===== config.mk =====
export PLATFORM = ihp-sg13g2
export DESIGN_NAME = sel_arb_flat
export DESIGN_NICKNAME = d
export VERILOG_FILES = /design/src/rtl/sel_arb_if.sv /design/src/rtl/sel_arb.sv /design/src/flat_wrapper.sv
export SDC_FILE = /design/constraint.sdc
export NUM_CORES = 1
export LEC_CHECK = 0
export ABC_AREA = 1
export BUFFER_PORTS_ARGS = -buffer_cell sg13g2_buf_2
export CAP_MARGIN = 10
export CORE_ASPECT_RATIO = 0.7
export CORE_MARGIN = 20
export CORE_UTILIZATION = 40
export DETAILED_ROUTE_END_ITERATION = 8
export PLACE_DENSITY = 0.69
export SYNTH_ARGS = -nofsm -noshare
export SYNTH_HDL_FRONTEND = slang
export SYNTH_SLANG_ARGS = --single-unit
export TNS_END_PERCENT = 1

===== constraint.sdc =====
create_clock -name clk -period 1.8 [get_ports clk]
set_input_delay 0.27 -clock clk [delete_from_list [all_inputs] [get_ports clk]]
set_output_delay 0.27 -clock clk [all_outputs]
set_load 0.02 [all_outputs]

===== src/rtl/sel_arb_if.sv =====
// Handshake bundle between N requesters, the selector and one downstream consumer.
// The slave modport is the selector's view; the master modport is the surroundings.
interface sel_arb_if #(
   parameter int N = 4,
   parameter int W = 32
);
   localparam int IDX_W = (N > 1) ? $clog2(N) : 1;

   logic [N-1:0]     i_req_vld;
   logic [N*W-1:0]   i_req_data;
   logic [N-1:0]     o_req_rdy;
   logic             o_vld;
   logic [W-1:0]     o_data;
   logic [IDX_W-1:0] o_idx;
   logic             i_rdy;

   // Valid/ready: a beat moves on a cycle where its valid and ready are both high.
   // Valid carries no obligation to persist, and ready never depends on payload data.
   modport slave (
      input  i_req_vld, i_req_data, i_rdy,
      output o_req_rdy, o_vld, o_data, o_idx
   );

   modport master (
      output i_req_vld, i_req_data, i_rdy,
      input  o_req_rdy, o_vld, o_data, o_idx
   );
endinterface


===== src/rtl/sel_arb.sv =====
// Round-robin selector: picks one of N requesters into a single-entry output register
// that drains and reloads in the same cycle when the consumer accepts.
module sel_arb #(
   parameter  int N     = 4,
   parameter  int W     = 32,
   localparam int IDX_W = (N > 1) ? $clog2(N) : 1
) (
   input  logic             clk,
   input  logic             rst,
   sel_arb_if.slave         bus,
   output logic             o_dbg_state,
   output logic [IDX_W-1:0] o_dbg_ptr
);
   typedef enum logic [0:0] {EMPTY = 1'b0, FULL = 1'b1} state_t;

   state_t           state_q, state_d;
   logic [W-1:0]     data_q, data_d;
   logic [IDX_W-1:0] idx_q, idx_d;
   logic [IDX_W-1:0] ptr_q, ptr_d;

   logic             can_load;
   logic             found;
   logic [IDX_W-1:0] win;
   logic [IDX_W-1:0] cand;
   logic [N-1:0]     rdy;
   logic             xfer_in;

   always_ff @(posedge clk) begin
      if (rst) begin
         state_q <= EMPTY;
         data_q  <= '0;
         idx_q   <= '0;
         ptr_q   <= '0;
      end else begin
         state_q <= state_d;
         data_q  <= data_d;
         idx_q   <= idx_d;
         ptr_q   <= ptr_d;
      end
   end

   always_comb begin
      can_load = (state_q == EMPTY) || bus.i_rdy;
      found    = 1'b0;
      win      = '0;
      cand     = '0;
      rdy      = '0;
      state_d  = state_q;
      data_d   = data_q;
      idx_d    = idx_q;
      ptr_d    = ptr_q;

      // Scan ptr, ptr+1, ... wrapping at N; first valid requester wins.
      for (int off = 0; off < N; off++) begin
         cand = (int'(ptr_q) + off >= N) ? IDX_W'(int'(ptr_q) + off - N)
                                         : IDX_W'(int'(ptr_q) + off);
         if (!found && bus.i_req_vld[cand]) begin
            found = 1'b1;
            win   = cand;
         end
      end

      if (!rst && found) begin
         rdy[win] = can_load;
      end
      xfer_in = !rst && found && can_load;

      if (xfer_in) begin
         state_d = FULL;
         data_d  = bus.i_req_data[W*win +: W];
         idx_d   = win;
         ptr_d   = (win == IDX_W'(N - 1)) ? '0 : win + IDX_W'(1);
      end else if (state_q == FULL && bus.i_rdy) begin
         state_d = EMPTY;
      end
   end

   assign bus.o_req_rdy = rdy;
   assign bus.o_vld     = (state_q == FULL);
   assign bus.o_data    = data_q;
   assign bus.o_idx     = idx_q;
   assign o_dbg_state   = (state_q == FULL);
   assign o_dbg_ptr     = ptr_q;
endmodule


===== src/flat_wrapper.sv =====
// flat-port wrapper written by rule: the top's interface ports become plain ports
module sel_arb_flat 
#(
   parameter  int N     = 4,
   parameter  int W     = 32,
   localparam int IDX_W = (N > 1) ? $clog2(N) : 1
)
  (clk, rst, o_dbg_state, o_dbg_ptr, bus_i_req_vld, bus_i_req_data, bus_i_rdy, bus_o_req_rdy, bus_o_vld, bus_o_data, bus_o_idx);
  sel_arb_if #(.N(N), .W(W)) bus_i ();
  input  logic clk;
  input  logic rst;
  output logic o_dbg_state;
  output logic [IDX_W-1:0] o_dbg_ptr;
  input wire logic [$bits(bus_i.i_req_vld)-1:0] bus_i_req_vld;
  input wire logic [$bits(bus_i.i_req_data)-1:0] bus_i_req_data;
  input wire logic [$bits(bus_i.i_rdy)-1:0] bus_i_rdy;
  output wire logic [$bits(bus_i.o_req_rdy)-1:0] bus_o_req_rdy;
  output wire logic [$bits(bus_i.o_vld)-1:0] bus_o_vld;
  output wire logic [$bits(bus_i.o_data)-1:0] bus_o_data;
  output wire logic [$bits(bus_i.o_idx)-1:0] bus_o_idx;
  assign bus_i.i_req_vld = bus_i_req_vld;
  assign bus_i.i_req_data = bus_i_req_data;
  assign bus_i.i_rdy = bus_i_rdy;
  assign bus_o_req_rdy = bus_i.o_req_rdy;
  assign bus_o_vld = bus_i.o_vld;
  assign bus_o_data = bus_i.o_data;
  assign bus_o_idx = bus_i.o_idx;
  sel_arb #(.N(N), .W(W)) u_core (.clk(clk), .rst(rst), .bus(bus_i), .o_dbg_state(o_dbg_state), .o_dbg_ptr(o_dbg_ptr));
endmodule

After elaboration in Yosys (flattened, before gate mapping)
Cells that the tools add are included.
{"block": "word_totals", "register_bits": 37}
{"block": "classes", "n_addsub": 8, "order_cmp": 10, "eq_ne": 1, "shift": 1, "mux": 26, "bitwise_logic": 2, "reduce_logical": 13}
{"cell": "variable part select 128 x 8 -> 32 bit", "n": 1}
{"cell": "two-way mux 2 bit", "n": 9}
{"cell": "less-than comparator 2 x 3 -> 1 bit (second input constant)", "n": 5}
{"cell": "two-way mux 1 bit", "n": 11}
{"cell": ">= comparator 3 bit (second input constant)", "n": 3}
{"cell": "binary-select mux 1 bit (select 2 bit)", "n": 4}
{"cell": "subtractor 2 x 1 -> 2 bit (second input constant)", "n": 4}
{"cell": "logical AND 1 bit", "n": 7}
{"cell": "adder 2 x 2 -> 3 bit (second input constant)", "n": 2}
{"cell": "bitwise AND 4 bit", "n": 1}
{"cell": "logical NOT 1 bit", "n": 4}
{"cell": "two-way mux 4 bit", "n": 1}
{"cell": "adder 2 x 1 -> 3 bit (second input constant)", "n": 1}
{"cell": ">= comparator 2 x 3 -> 1 bit (second input constant)", "n": 1}
{"cell": "adder 2 x 1 -> 2 bit (second input constant)", "n": 1}
{"cell": "demux 1 bit (select 2 bit)", "n": 1}
{"cell": "equality test 2 bit (second input constant)", "n": 1}
{"cell": ">= comparator 2 x 1 -> 1 bit (second input constant)", "n": 1}
{"cell": "nonzero test 2 bit", "n": 1}
{"cell": "logical OR 1 bit", "n": 1}
{"cell": "NOT 1 bit", "n": 1}

Depth between registers and ports, before layout
Gate-level depths: netlist of run 1.
{"block": "logic_depth", "depth_word": 20, "depth_mapped": 16, "ltp_nobuf": 14}

Worst setup path before layout of run 1
No wires, ideal clock.
{"block": "synth_timing", "path_type": "register to output", "from": "register u_core.ptr_q[0], in the netlist u_core.o_dbg_ptr[0]", "to": "output port bus_o_req_rdy[3]", "t_arrival_ns": 1.230, "setup_slack_ns": 0.300, "stages_incl_launch_ff": 12, "path_buffers": 4, "path_cell_list": "dfrbpq_1 buf_8 buf_16 xor2_1 nor2_1 nor2_2 nand3_1 nand3_1 buf_4 buf_2 nand2_1 nor2_1"}
{"block": "synth_between", "elab_chain_cells": 20, "word_cells_on_any_way": 45}
{"item": "from (decl)", "line": "sel_arb.sv:19", "rtl": "logic [IDX_W-1:0] ptr_q, ptr_d;"}
{"item": "from (signal assigned)", "line": "sel_arb.sv:38", "rtl": "ptr_q <= ptr_d;"}
{"item": "parallel branches: the longest is 19 deep, another holds adder 2 x 1 -> 3 bit"}
{"item": "two-way mux 4 bit (*)", "line": "sel_arb.sv:63", "rtl": "if (!rst && found) begin"}
{"item": "to (decl)", "line": "flat_wrapper.sv:17", "rtl": "output wire logic [$bits(bus_i.o_req_rdy)-1:0] bus_o_req_rdy;"}
Every way passes the cells marked *. The select of a mux whose other input is x is not followed.

Final worst setup path of run 1
{"block": "layout_timing", "from": "register u_core.ptr_q[0], in the netlist u_core.o_dbg_ptr[0]", "to": "output port bus_o_req_rdy[1]"}
Same word-level chain as after synthesis.

==> results.toml, run 1 <==
[grt]
gr-usage-all-layers = 0.0858
grt_pass1_wl_um = 25500
antenna_found_initial = 0
grt_max_degree = 9
grt_pass1_vias = 4018
grt_overflow_total = 0

[timing]
post-route-period-util = 0.951
timing.fmax_mhz = 584
hold_slack_ns = 0.316
timing_worst_slew_pin_value_ns = 0.225
drv_slew = 0
max_fanout_violation_count = 0
fin_skew_ns = 0.00146
relSlewSlack = 0.910
period_minus_slack_ns = 1.71
timing.final.setup_violations = 0
timing_hold_violations_final = 0
rsz0062_at_grt = "yes"

[worst_setup_path]
setup.worst_path.class = "reg2out"
timing.critical_path.arrival_ns = 1.44
critical_path_required_ns = 1.53
timing.critical_path.to_type = "output port"
cp-start-kind = "register"
critical_path_peak_fanout = 8
r2r_cells = 10

[cells_and_area]
layout_commonest_cell = "sg13g2_buf_2"
most_used_cells_in_the_layout_excluding_fill_and_tap_cells = "184 x sg13g2_buf_2, 118 x sg13g2_nand2_1, 84 x sg13g2_nand3_1"
insertedDiodeCount = 0
number_of_fillers_in_the_final_layout = 878
area_growth_syn_to_layout_pct = 34.9
fin_area_sq_mm = 0.00800
num-nets-final = 862
finalCoreUtilization = 0.561
post_route_cells_drive_above_1_share = 0.387

[clock_network]
ctsHoldBuffers = 0
cts.sink_count = 37
clk-insertion-delay-late_ns = 0.17
htree_num_levels = 3
clock-root-buffer = "sg13g2_buf_8"
clk_pin_slew_worst_paths_ns = 0.03
tritoncts.num_buffers = 9
clock_tree.buffer_depth = 2
tritoncts = "built"

[floorplanning]
fp.dieH_um = 142
n_tap_cell = 0
die_width_um = 186
fp.dieArea_sq_mm = 0.0263
fp-row-count = 26
initial_core_util = 0.416
io-pin-count = 177
design.core.area_sq_mm = 0.0142

[hold_path]
min_delay_path_depth = 2
min-delay-path-class = "reg2reg"

[yosys]
synthCells = 483
postSynthRegisterBits = 37
mean_instance_size_in_the_synthesized_netlist_sq_um = 12.3
distinct_cell_type_count_of_the_synthesized_netlist = 24
synth.yosys.warnings = 1
sequential_share_of_the_synthesized_area = 0.306
synth.cell_area_sq_mm = 0.00593

[pwr]
p_leak_nw = 429
sequentialPowerShare = 0.274
cellInternalPower_mw = 3.14
max-vdd-ir-drop_mv = 15.6
power.share.combinational = 0.618
clock_power_share = 0.108
power.share.switching = 0.438
power_density_mw_per_mm2 = 698
switching_power_mw = 2.44

[place]
dpl_cell_area_sq_mm = 0.00773
detailedPlacementHpwl_um = 15000
port_buffers = 176
place.gp.congestion = 0.628

[job]
timing.max_cap.violations = 0

[status]
run_status = "complete, no violations"

[routing]
drcViolationCount = 0
metal3RoutedLength_um = 8740
dr_total_vias = 3708
drtPass1Iterations = 4
metal4RoutedLength_um = 283
wl_metal2_um = 8300
drt_wl_total_um = 17300
postRouteAntennaNets = 0
via_per_inst = 5.09
routedWlPerCell_um = 23.8
first_iter_violations = 152
-- sequential cells by signal (all words and copies together), names as in the netlist --
register,cells
u_core.bus.o_data,32
u_core.bus.o_idx,2
u_core.bus.o_vld,1
u_core.o_dbg_ptr,2
-- synth_stat cells --
master           count  area [sq um]
sg13g2_nand2_1     119           864
sg13g2_nand3_1      84           762
sg13g2_inv_1        41           223
sg13g2_a21oi_1      38           345
sg13g2_dfrbpq_1     37          1810
sg13g2_nand2_2      34           370
sg13g2_nor2b_2      31           394
sg13g2_nor3_1       22           200
sg13g2_nor2_1       14           102
sg13g2_buf_2        12           109
sg13g2_nor3_2       11           180
sg13g2_buf_4         9           131
sg13g2_buf_1         8          58.1
sg13g2_buf_8         8           189
sg13g2_nor2_2        4          43.5
sg13g2_nor2b_1       3          27.2
sg13g2_buf_16        1          45.4
sg13g2_inv_4         1          10.9
sg13g2_nand2b_1      1          9.07
sg13g2_nand4_1       1          10.9
sg13g2_o21ai_1       1          9.07
sg13g2_tiehi         1          7.26
sg13g2_xnor2_1       1          14.5
sg13g2_xor2_1        1          14.5
-- layer usage --
metal / share of wire / vias to the layer above / track usage
Metal5: 0 / - / 0
Metal1: - / 2024 / -
Metal4: 0.016 / 0 / 0.000523
Metal3: 0.50 / 73 / 0.157
Metal2: 0.48 / 1611 / 0.189
-- critical path, stage by stage, from the launching register on --
cell             delay, ns
sg13g2_dfrbpq_2       0.22
sg13g2_buf_2          0.12
sg13g2_nand2_1        0.07
sg13g2_nand2_2        0.06
sg13g2_nor2_1         0.06
sg13g2_nand2_1        0.05
sg13g2_nand3_1        0.18
sg13g2_buf_1          0.22
sg13g2_nor3_2         0.15
sg13g2_buf_2          0.13
-- layout make-up --
cell class              instances  area [sq um]  share of cell area
multi-input cells             365          3350               0.420
repair buffers                235          2100               0.262
flip-flops and latches         37          1810               0.227
tie cells                      37           269              0.0336
inverters                      42           234              0.0293
clock buffers                   9           212              0.0265
clock inverters                 3          16.3             0.00204
-- repair_timing --
action | CTS | global route
setup endpoints to repair | 2 | 29
pin swaps | 0 | 0
setup buffers | 0 | 0
gates resized for setup | 3 | 9
-- metrics by stage --
step           setup slack [ns]  std cells  setup TNS (ns)  power [mW]
4_1_cts                  0.0309        728               0        5.54
5_1_grt                 -0.0158        728         -0.0484        5.99
3_5_place_dp             0.0248        716               0        4.90
2_1_floorplan             0.300        519               0        4.18
3_3_place_gp              0.144        716               0        4.81
6_report                 0.0877        728               0        5.58
-- path summary, 6_finish.rpt --
check / from / end / slack (ns)
max: u_core.o_dbg_ptr[0] / bus_o_req_rdy[1] / 0.09
min: u_core.bus.o_idx[1] / u_core.bus.o_idx[1] / 0.32
max reg2reg: u_core.o_dbg_ptr[1] / u_core.bus.o_data[23] / 0.13
min reg2reg: u_core.bus.o_idx[1] / u_core.bus.o_idx[1] / 0.32
-- power by group through the flow --
stage | Sequential, mW | Combinational [mW] | Clock (mW)
after floorplan | 1.65 | 2.53 | 0
after global placement | 1.53 | 3.28 | 0
after detailed placement | 1.54 | 3.36 | 0
after CTS | 1.53 | 3.39 | 0.618
after global routing | 1.55 | 3.79 | 0.650
final | 1.53 | 3.45 | 0.602
-- cells by family (layout without fill, tap and decap cells) --
| family | count (synthesis) | in the layout | share of synthesized area |
|---|---|---|---|
| xor gates and xnor gates | 2 | 2 | 0.00490 |
| other | 1 | 37 | 0.00122 |
| AOI/OAI and AO/OA | 39 | 39 | 0.0597 |
| buffers and inverters | 80 | 289 | 0.129 |
| and+or+nand+nor | 324 | 324 | 0.499 |
| DFF | 37 | 37 | 0.306 |
Power figures use the tool's default switching activity.
==> run 2: changes to the inputs <==
--- a/config.mk
+++ b/config.mk
@@ -6,13 +6,13 @@
 export NUM_CORES = 1
 export LEC_CHECK = 0
 export ABC_AREA = 1
-export BUFFER_PORTS_ARGS = -buffer_cell sg13g2_buf_2
 export CAP_MARGIN = 10
 export CORE_ASPECT_RATIO = 0.7
 export CORE_MARGIN = 20
 export CORE_UTILIZATION = 40
 export DETAILED_ROUTE_END_ITERATION = 8
-export PLACE_DENSITY = 0.69
+export DONT_BUFFER_PORTS = 1
+export HOLD_SLACK_MARGIN = 0.02
 export SYNTH_ARGS = -nofsm -noshare
 export SYNTH_HDL_FRONTEND = slang
 export SYNTH_SLANG_ARGS = --single-unit
==> run 2 against run 1 <==
Net effect:
- die area unchanged
- largest power group unchanged
- via count down 17%
- wire length down 12%
- largest cell class unchanged
- non-clock buffer count down 172
- maximum frequency up 1.0%
==> results.toml, run 2 (same netlist as run 1, synthesis figures left out) <==
[timing]
post-route-period-util = 0.942
relSlewSlack = 0.910
drv_slew = 0
timing.fmax_mhz = 590
timing.final.setup_violations = 0
period_minus_slack_ns = 1.70
timing_hold_violations_final = 0
max_fanout_violation_count = 0
fin_skew_ns = 0.00337
rsz0062_at_grt = "yes"
timing_worst_slew_pin_value_ns = 0.226

[cells_and_area]
area_growth_syn_to_layout_pct = 8.54
finalCoreUtilization = 0.452
layout_commonest_cell = "sg13g2_nand2_1"
num-nets-final = 690
number_of_fillers_in_the_final_layout = 913
most_used_cells_in_the_layout_excluding_fill_and_tap_cells = "118 x sg13g2_nand2_1, 84 x sg13g2_nand3_1, 44 x sg13g2_buf_1"
layout.cells.non_filler = 556
largest_register_ffs = 32
fin_area_sq_mm = 0.00644
insertedDiodeCount = 0
post_route_cells_drive_above_1_share = 0.207

[worst_setup_path]
timing.critical_path.slowest_cell_delay_ns = 0.23
cp-start-kind = "register"
timing.critical_path.arrival_ns = 1.43
cp_num_buf_inv = 2
critical_path_required_ns = 1.53
timing.critical_path.to_type = "output port"
cp_slowest_cell = "sg13g2_dfrbpq_2"
crit_family = "simple AND/OR/NAND/NOR gates"
critical_path_peak_fanout = 6
setup.worst_path.class = "reg2out"
critical_path.cell_chain = "buf_1, nand2_1, nand2_1, nor2b_1, o21ai_1, nand3_1, buf_2, nor3_2"
crit_path_most_repeated_cell = "sg13g2_nand2_1"

[grt]
grt_pass1_wl_um = 22000
gr_metal3_demand_resource = 0.145
grt_pass1_vias = 3165
grt.busiest_layer = "Metal2"
gr-usage-all-layers = 0.0758
antenna_found_initial = 0
metal2_usage = 0.159
grt.metal4_usage = 0
grt_max_degree = 38
grt_overflow_total = 0

[routing]
postRouteAntennaNets = 0
first_iter_violations = 210
routedWlPerCell_um = 27.5
drt_wl_total_um = 15300
via_per_inst = 5.53
dr_total_vias = 3076
drcViolationCount = 0
drtPass1Iterations = 4

[pwr]
max-vdd-ir-drop_mv = 21.2
p_leak_nw = 509
total_power_mw = 5.33
power_density_mw_per_mm2 = 828

[floorplanning]
io-pin-count = 177
fp.dieH_um = 142
n_tap_cell = 0
initial_core_util = 0.416
die_width_um = 186
fp-row-count = 26
fp.dieArea_sq_mm = 0.0263
design.core.area_sq_mm = 0.0142

[job]
timing.max_cap.violations = 0

[clock_network]
clk-insertion-delay-late_ns = 0.17
htree_num_levels = 3
tritoncts = "built"
clock_tree.buffer_depth = 2
clk_pin_slew_worst_paths_ns = 0.03
tritoncts.num_buffers = 9
cts.sink_count = 37
clock-root-buffer = "sg13g2_buf_8"
ctsHoldBuffers = 0

[status]
run_status = "complete, no violations"

[place]
dpl_cell_area_sq_mm = 0.00610
dp.cells = 538
place.gp.congestion = 0.605
detailedPlacementHpwl_um = 13100
port_buffers = 0

[hold_path]
min-delay-path-class = "in2reg"
==> run 2: cell types whose count changed in the layout (fill, tap and decap cells not counted), moves of 2 or more <==
cell           change
sg13g2_buf_1       -3
sg13g2_buf_2     -169
sg13g2_nor3_1      -2
sg13g2_nor3_2      +2
sg13g2_buf_8       -2
sg13g2_buf_4       +2
==> run 2: final timing paths <==
path | startpoint | slack [ns] | cells after the start | to
max | u_core.o_dbg_ptr[0] | 0.10 | 8 | bus_o_req_rdy[1]
min | rst | 0.16 | 1 | u_core.bus.o_idx[1]
max reg2reg | u_core.o_dbg_ptr[0] | 0.13 | 13 | u_core.bus.o_data[16]
min reg2reg | u_core.bus.o_idx[1] | 0.38 | 2 | u_core.bus.o_idx[1]
==> run 2: cell type report <==
| class | instances | area [sq um] | share of cell area |
|---|---|---|---|
| multi-input cells | 365 | 3370 | 0.523 |
| clock buffers | 9 | 212 | 0.0330 |
| flip-flops and latches | 37 | 1810 | 0.282 |
| tie cells | 37 | 269 | 0.0417 |
| clock inverters | 3 | 16.3 | 0.00254 |
| inverters | 42 | 236 | 0.0367 |
| repair buffers | 63 | 523 | 0.0812 |
==> run 2: layer usage <==
metal	wire length (um)	part of all wire
Metal3	8070	0.53
Metal4	193	0.013
Metal2	7000	0.46
Metal5	0	0
==> run 2: power breakdown <==
| part | switching, mW | total (mW) | internal (mW) |
|---|---|---|---|
| sequential | 0.261 | 1.71 | 1.45 |
| combinational | 1.89 | 3.02 | 1.12 |
| clock | 0.230 | 0.602 | 0.372 |
==> run 2: repair_timing <==
action / in CTS / in global routing
pin swaps: 1 / 3
setup endpoints to repair: 4 / 36
cloned: 0 / 0
setup buffers: 1 / 5
resized for setup: 3 / 14
==> run 2: stage by stage <==
step	TNS [ns]	hold WS [ns]	worst slack (ns)
floorplan	0	0.345	0.300
global route	-0.0626	0.166	-0.0280
global placement	0	0.362	0.0480
finish	0	0.159	0.105
detailed placement	0	0.360	0.00813
CTS	0	0.173	0.0222
==> run 2: worst reg2reg max path, stage delays in order (launching register included) <==
cell and delay [ns]:
sg13g2_dfrbpq_2 0.23, sg13g2_buf_1 0.13, sg13g2_nand2_1 0.08, sg13g2_nand2_1 0.06, sg13g2_nor2b_1 0.06, sg13g2_o21ai_1 0.12
sg13g2_nand3_1 0.19, sg13g2_buf_2 0.13, sg13g2_buf_4 0.08, sg13g2_buf_1 0.13, sg13g2_nand3_1 0.08, sg13g2_nand2_1 0.06
sg13g2_nor3_1 0.14, sg13g2_nor2b_2 0.05
==> run 3: changes to the inputs <==
--- a/config.mk
+++ b/config.mk
@@ -8,7 +8,6 @@
 export ABC_AREA = 1
 export CAP_MARGIN = 10
 export CORE_ASPECT_RATIO = 0.7
-export CORE_MARGIN = 20
 export CORE_UTILIZATION = 40
 export DETAILED_ROUTE_END_ITERATION = 8
 export DONT_BUFFER_PORTS = 1
==> constraint.sdc (replaced) <==
create_clock -name clk -period 2 [get_ports clk]
set_input_delay 0.3 -clock clk [delete_from_list [all_inputs] [get_ports clk]]
set_output_delay 0.3 -clock clk [all_outputs]
set_load 0.02 [all_outputs]
==> run 3 against run 2 <==
Net effect:
- sequential share of layout area rose by 0.55 points
- via count down 2.1%
- clock skew shrank 0.0020 ns
- critical path depth is 5 higher
- largest power group unchanged
==> results.toml, run 3 (same netlist as run 1, synthesis figures left out) <==
[worst_setup_path]
r2r_cells = 13
timing.critical_path.to_type = "output port"
crit_family = "buffers and inverters"
cp-start-kind = "register"
setup.worst_path.start = "u_core.o_dbg_ptr[0]"
reg2reg_from = "u_core.o_dbg_ptr[0]"
cp_slowest_cell = "sg13g2_dfrbpq_2"
cp_num_buf_inv = 5
critical_path_required_ns = 1.70
r2r_end = "u_core.bus.o_data[15]"
critical_path_peak_fanout = 8
endpoint_of_the_most_critical_setup_path = "bus_o_req_rdy[3]"
worstSetupPathDepth = 13
setup.worst_path.class = "reg2out"
critical_path.cell_chain = "buf_4, nand2_1, inv_1, nor2_1, nor2_1, nor2_2, nand2_1, nand3_1, nand2_2, buf_4, buf_1, nor2_1, buf_2"
timing.critical_path.arrival_ns = 1.52
timing.critical_path.slowest_cell_delay_ns = 0.24
crit_path_most_repeated_cell = "sg13g2_nor2_1"
worst-r2r-setup-slack_ns = 0.23

[clock_network]
tritoncts = "built"
clk_pin_slew_worst_paths_ns = 0.03
clock-root-buffer = "sg13g2_buf_8"
cts.sink_count = 37
clock_tree.buffer_depth = 2
tritoncts.num_buffers = 9
htree_num_levels = 3
cts_post_setup_buffers_inserted = 0
clk-insertion-delay-late_ns = 0.17

[cells_and_area]
layout_commonest_cell = "sg13g2_nand2_1"
layout.cells.non_filler = 545
num-nets-final = 679
most_used_cells_in_the_layout_excluding_fill_and_tap_cells = "119 x sg13g2_nand2_1, 84 x sg13g2_nand3_1, 44 x sg13g2_inv_1"
largest_register_ffs = 32
post_route_cells_drive_above_1_share = 0.194
insertedDiodeCount = 0
area_growth_syn_to_layout_pct = 6.58

[routing]
drcViolationCount = 0
postRouteAntennaNets = 0
routedWlPerCell_um = 27.1
first_iter_violations = 197
metal4RoutedLength_um = 155
drt_wl_total_um = 14700
wl_metal2_um = 6750
metal3RoutedLength_um = 7840
dr_total_vias = 3010
via_per_inst = 5.52
drtPass1Iterations = 4

[status]
run_status = "complete, no violations"

[hold_path]
min-delay-path-class = "in2reg"

[timing]
max_fanout_violation_count = 0
post-route-period-util = 0.908
drv_slew = 0
period_minus_slack_ns = 1.82
hold_slack_ns = 0.186
fin_skew_ns = 0.00137
tns_ns = 0
relSlewSlack = 0.905
postLayoutSetupSlackWorst_ns = 0.183
timing_worst_slew_pin_value_ns = 0.237
rsz0062_at_grt = "no"
timing.fmax_mhz = 550
timing.final.setup_violations = 0
timing_hold_violations_final = 0

[floorplanning]
initial_core_util = 0.416
design.core.area_sq_mm = 0.0142
fp-row-count = 26
fp.dieH_um = 137
n_tap_cell = 0
fp.dieArea_sq_mm = 0.0247
io-pin-count = 177
die_width_um = 181

[grt]
metal2_usage = 0.168
grt_pass1_vias = 3123
grt_max_degree = 38
gr_metal3_demand_resource = 0.151
antenna_found_initial = 0
gr-usage-all-layers = 0.0795
grt.busiest_layer = "Metal2"
grt.metal4_usage = 0
grt_overflow_total = 0
grt_pass1_wl_um = 22100

[pwr]
power_density_mw_per_mm2 = 738
max-vdd-ir-drop_mv = 14.0
p_leak_nw = 512
total_power_mw = 4.66

[place]
place.gp.congestion = 0.596
detailedPlacementHpwl_um = 12600
pre_cts_slack_ns = 0.0998
dp.cells = 533
port_buffers = 0

[job]
timing.max_cap.violations = 0
[run 3: repair_timing]
| action | CTS | global route |
|---|---|---|
| setup endpoints to repair | 0 | 32 |
| hold buffers | 0 | 0 |
| resized for setup | 0 | 9 |
[run 3: worst min path at each step]
stage,start,slack (ns),cells after the start,end
2_1_floorplan,u_core.bus.o_idx[1],0.35,2,u_core.bus.o_idx[1]
3_3_place_gp,u_core.bus.o_idx[1],0.37,2,u_core.bus.o_idx[1]
3_5_place_dp,u_core.bus.o_idx[1],0.38,2,u_core.bus.o_idx[1]
4_1_cts,rst,0.20,1,u_core.bus.o_idx[1]
5_1_grt,rst,0.20,1,u_core.bus.o_idx[1]
6_report,rst,0.19,1,u_core.bus.o_idx[1]
[run 3: per-layer routing]
layer / share of wire / up-vias
Metal5: 0 / -
Metal4: 0.011 / 0
Metal3: 0.53 / 32
Metal2: 0.46 / 1328
Metal1: - / 1650
[run 3: area by class of cell]
type / instances / area [sq um]
Clock buffer: 9 / 212
Clock inverter: 3 / 16.3
Fill cell: 941 / 7930
Inverter: 42 / 234
Multi-Input combinational cell: 365 / 3350
Sequential cell: 37 / 1820
Tie cell: 37 / 269
Timing Repair Buffer: 52 / 421
[run 3: power by group]
group	internal (mW)	switching (mW)	total [mW]
sequential	1.30	0.244	1.55
combinational	0.928	1.64	2.56
clock	0.335	0.215	0.550
[run 3: through the flow]
| step | area [sq um] | utilization |
|---|---|---|
| 2_1_floorplan | 6190 | - |
| 3_3_place_gp | 6060 | 0.425 |
| 3_5_place_dp | 6060 | 0.425 |
| 4_1_cts | 6290 | 0.441 |
| 5_1_grt | 6320 | 0.444 |
| 6_report | 6320 | 0.444 |
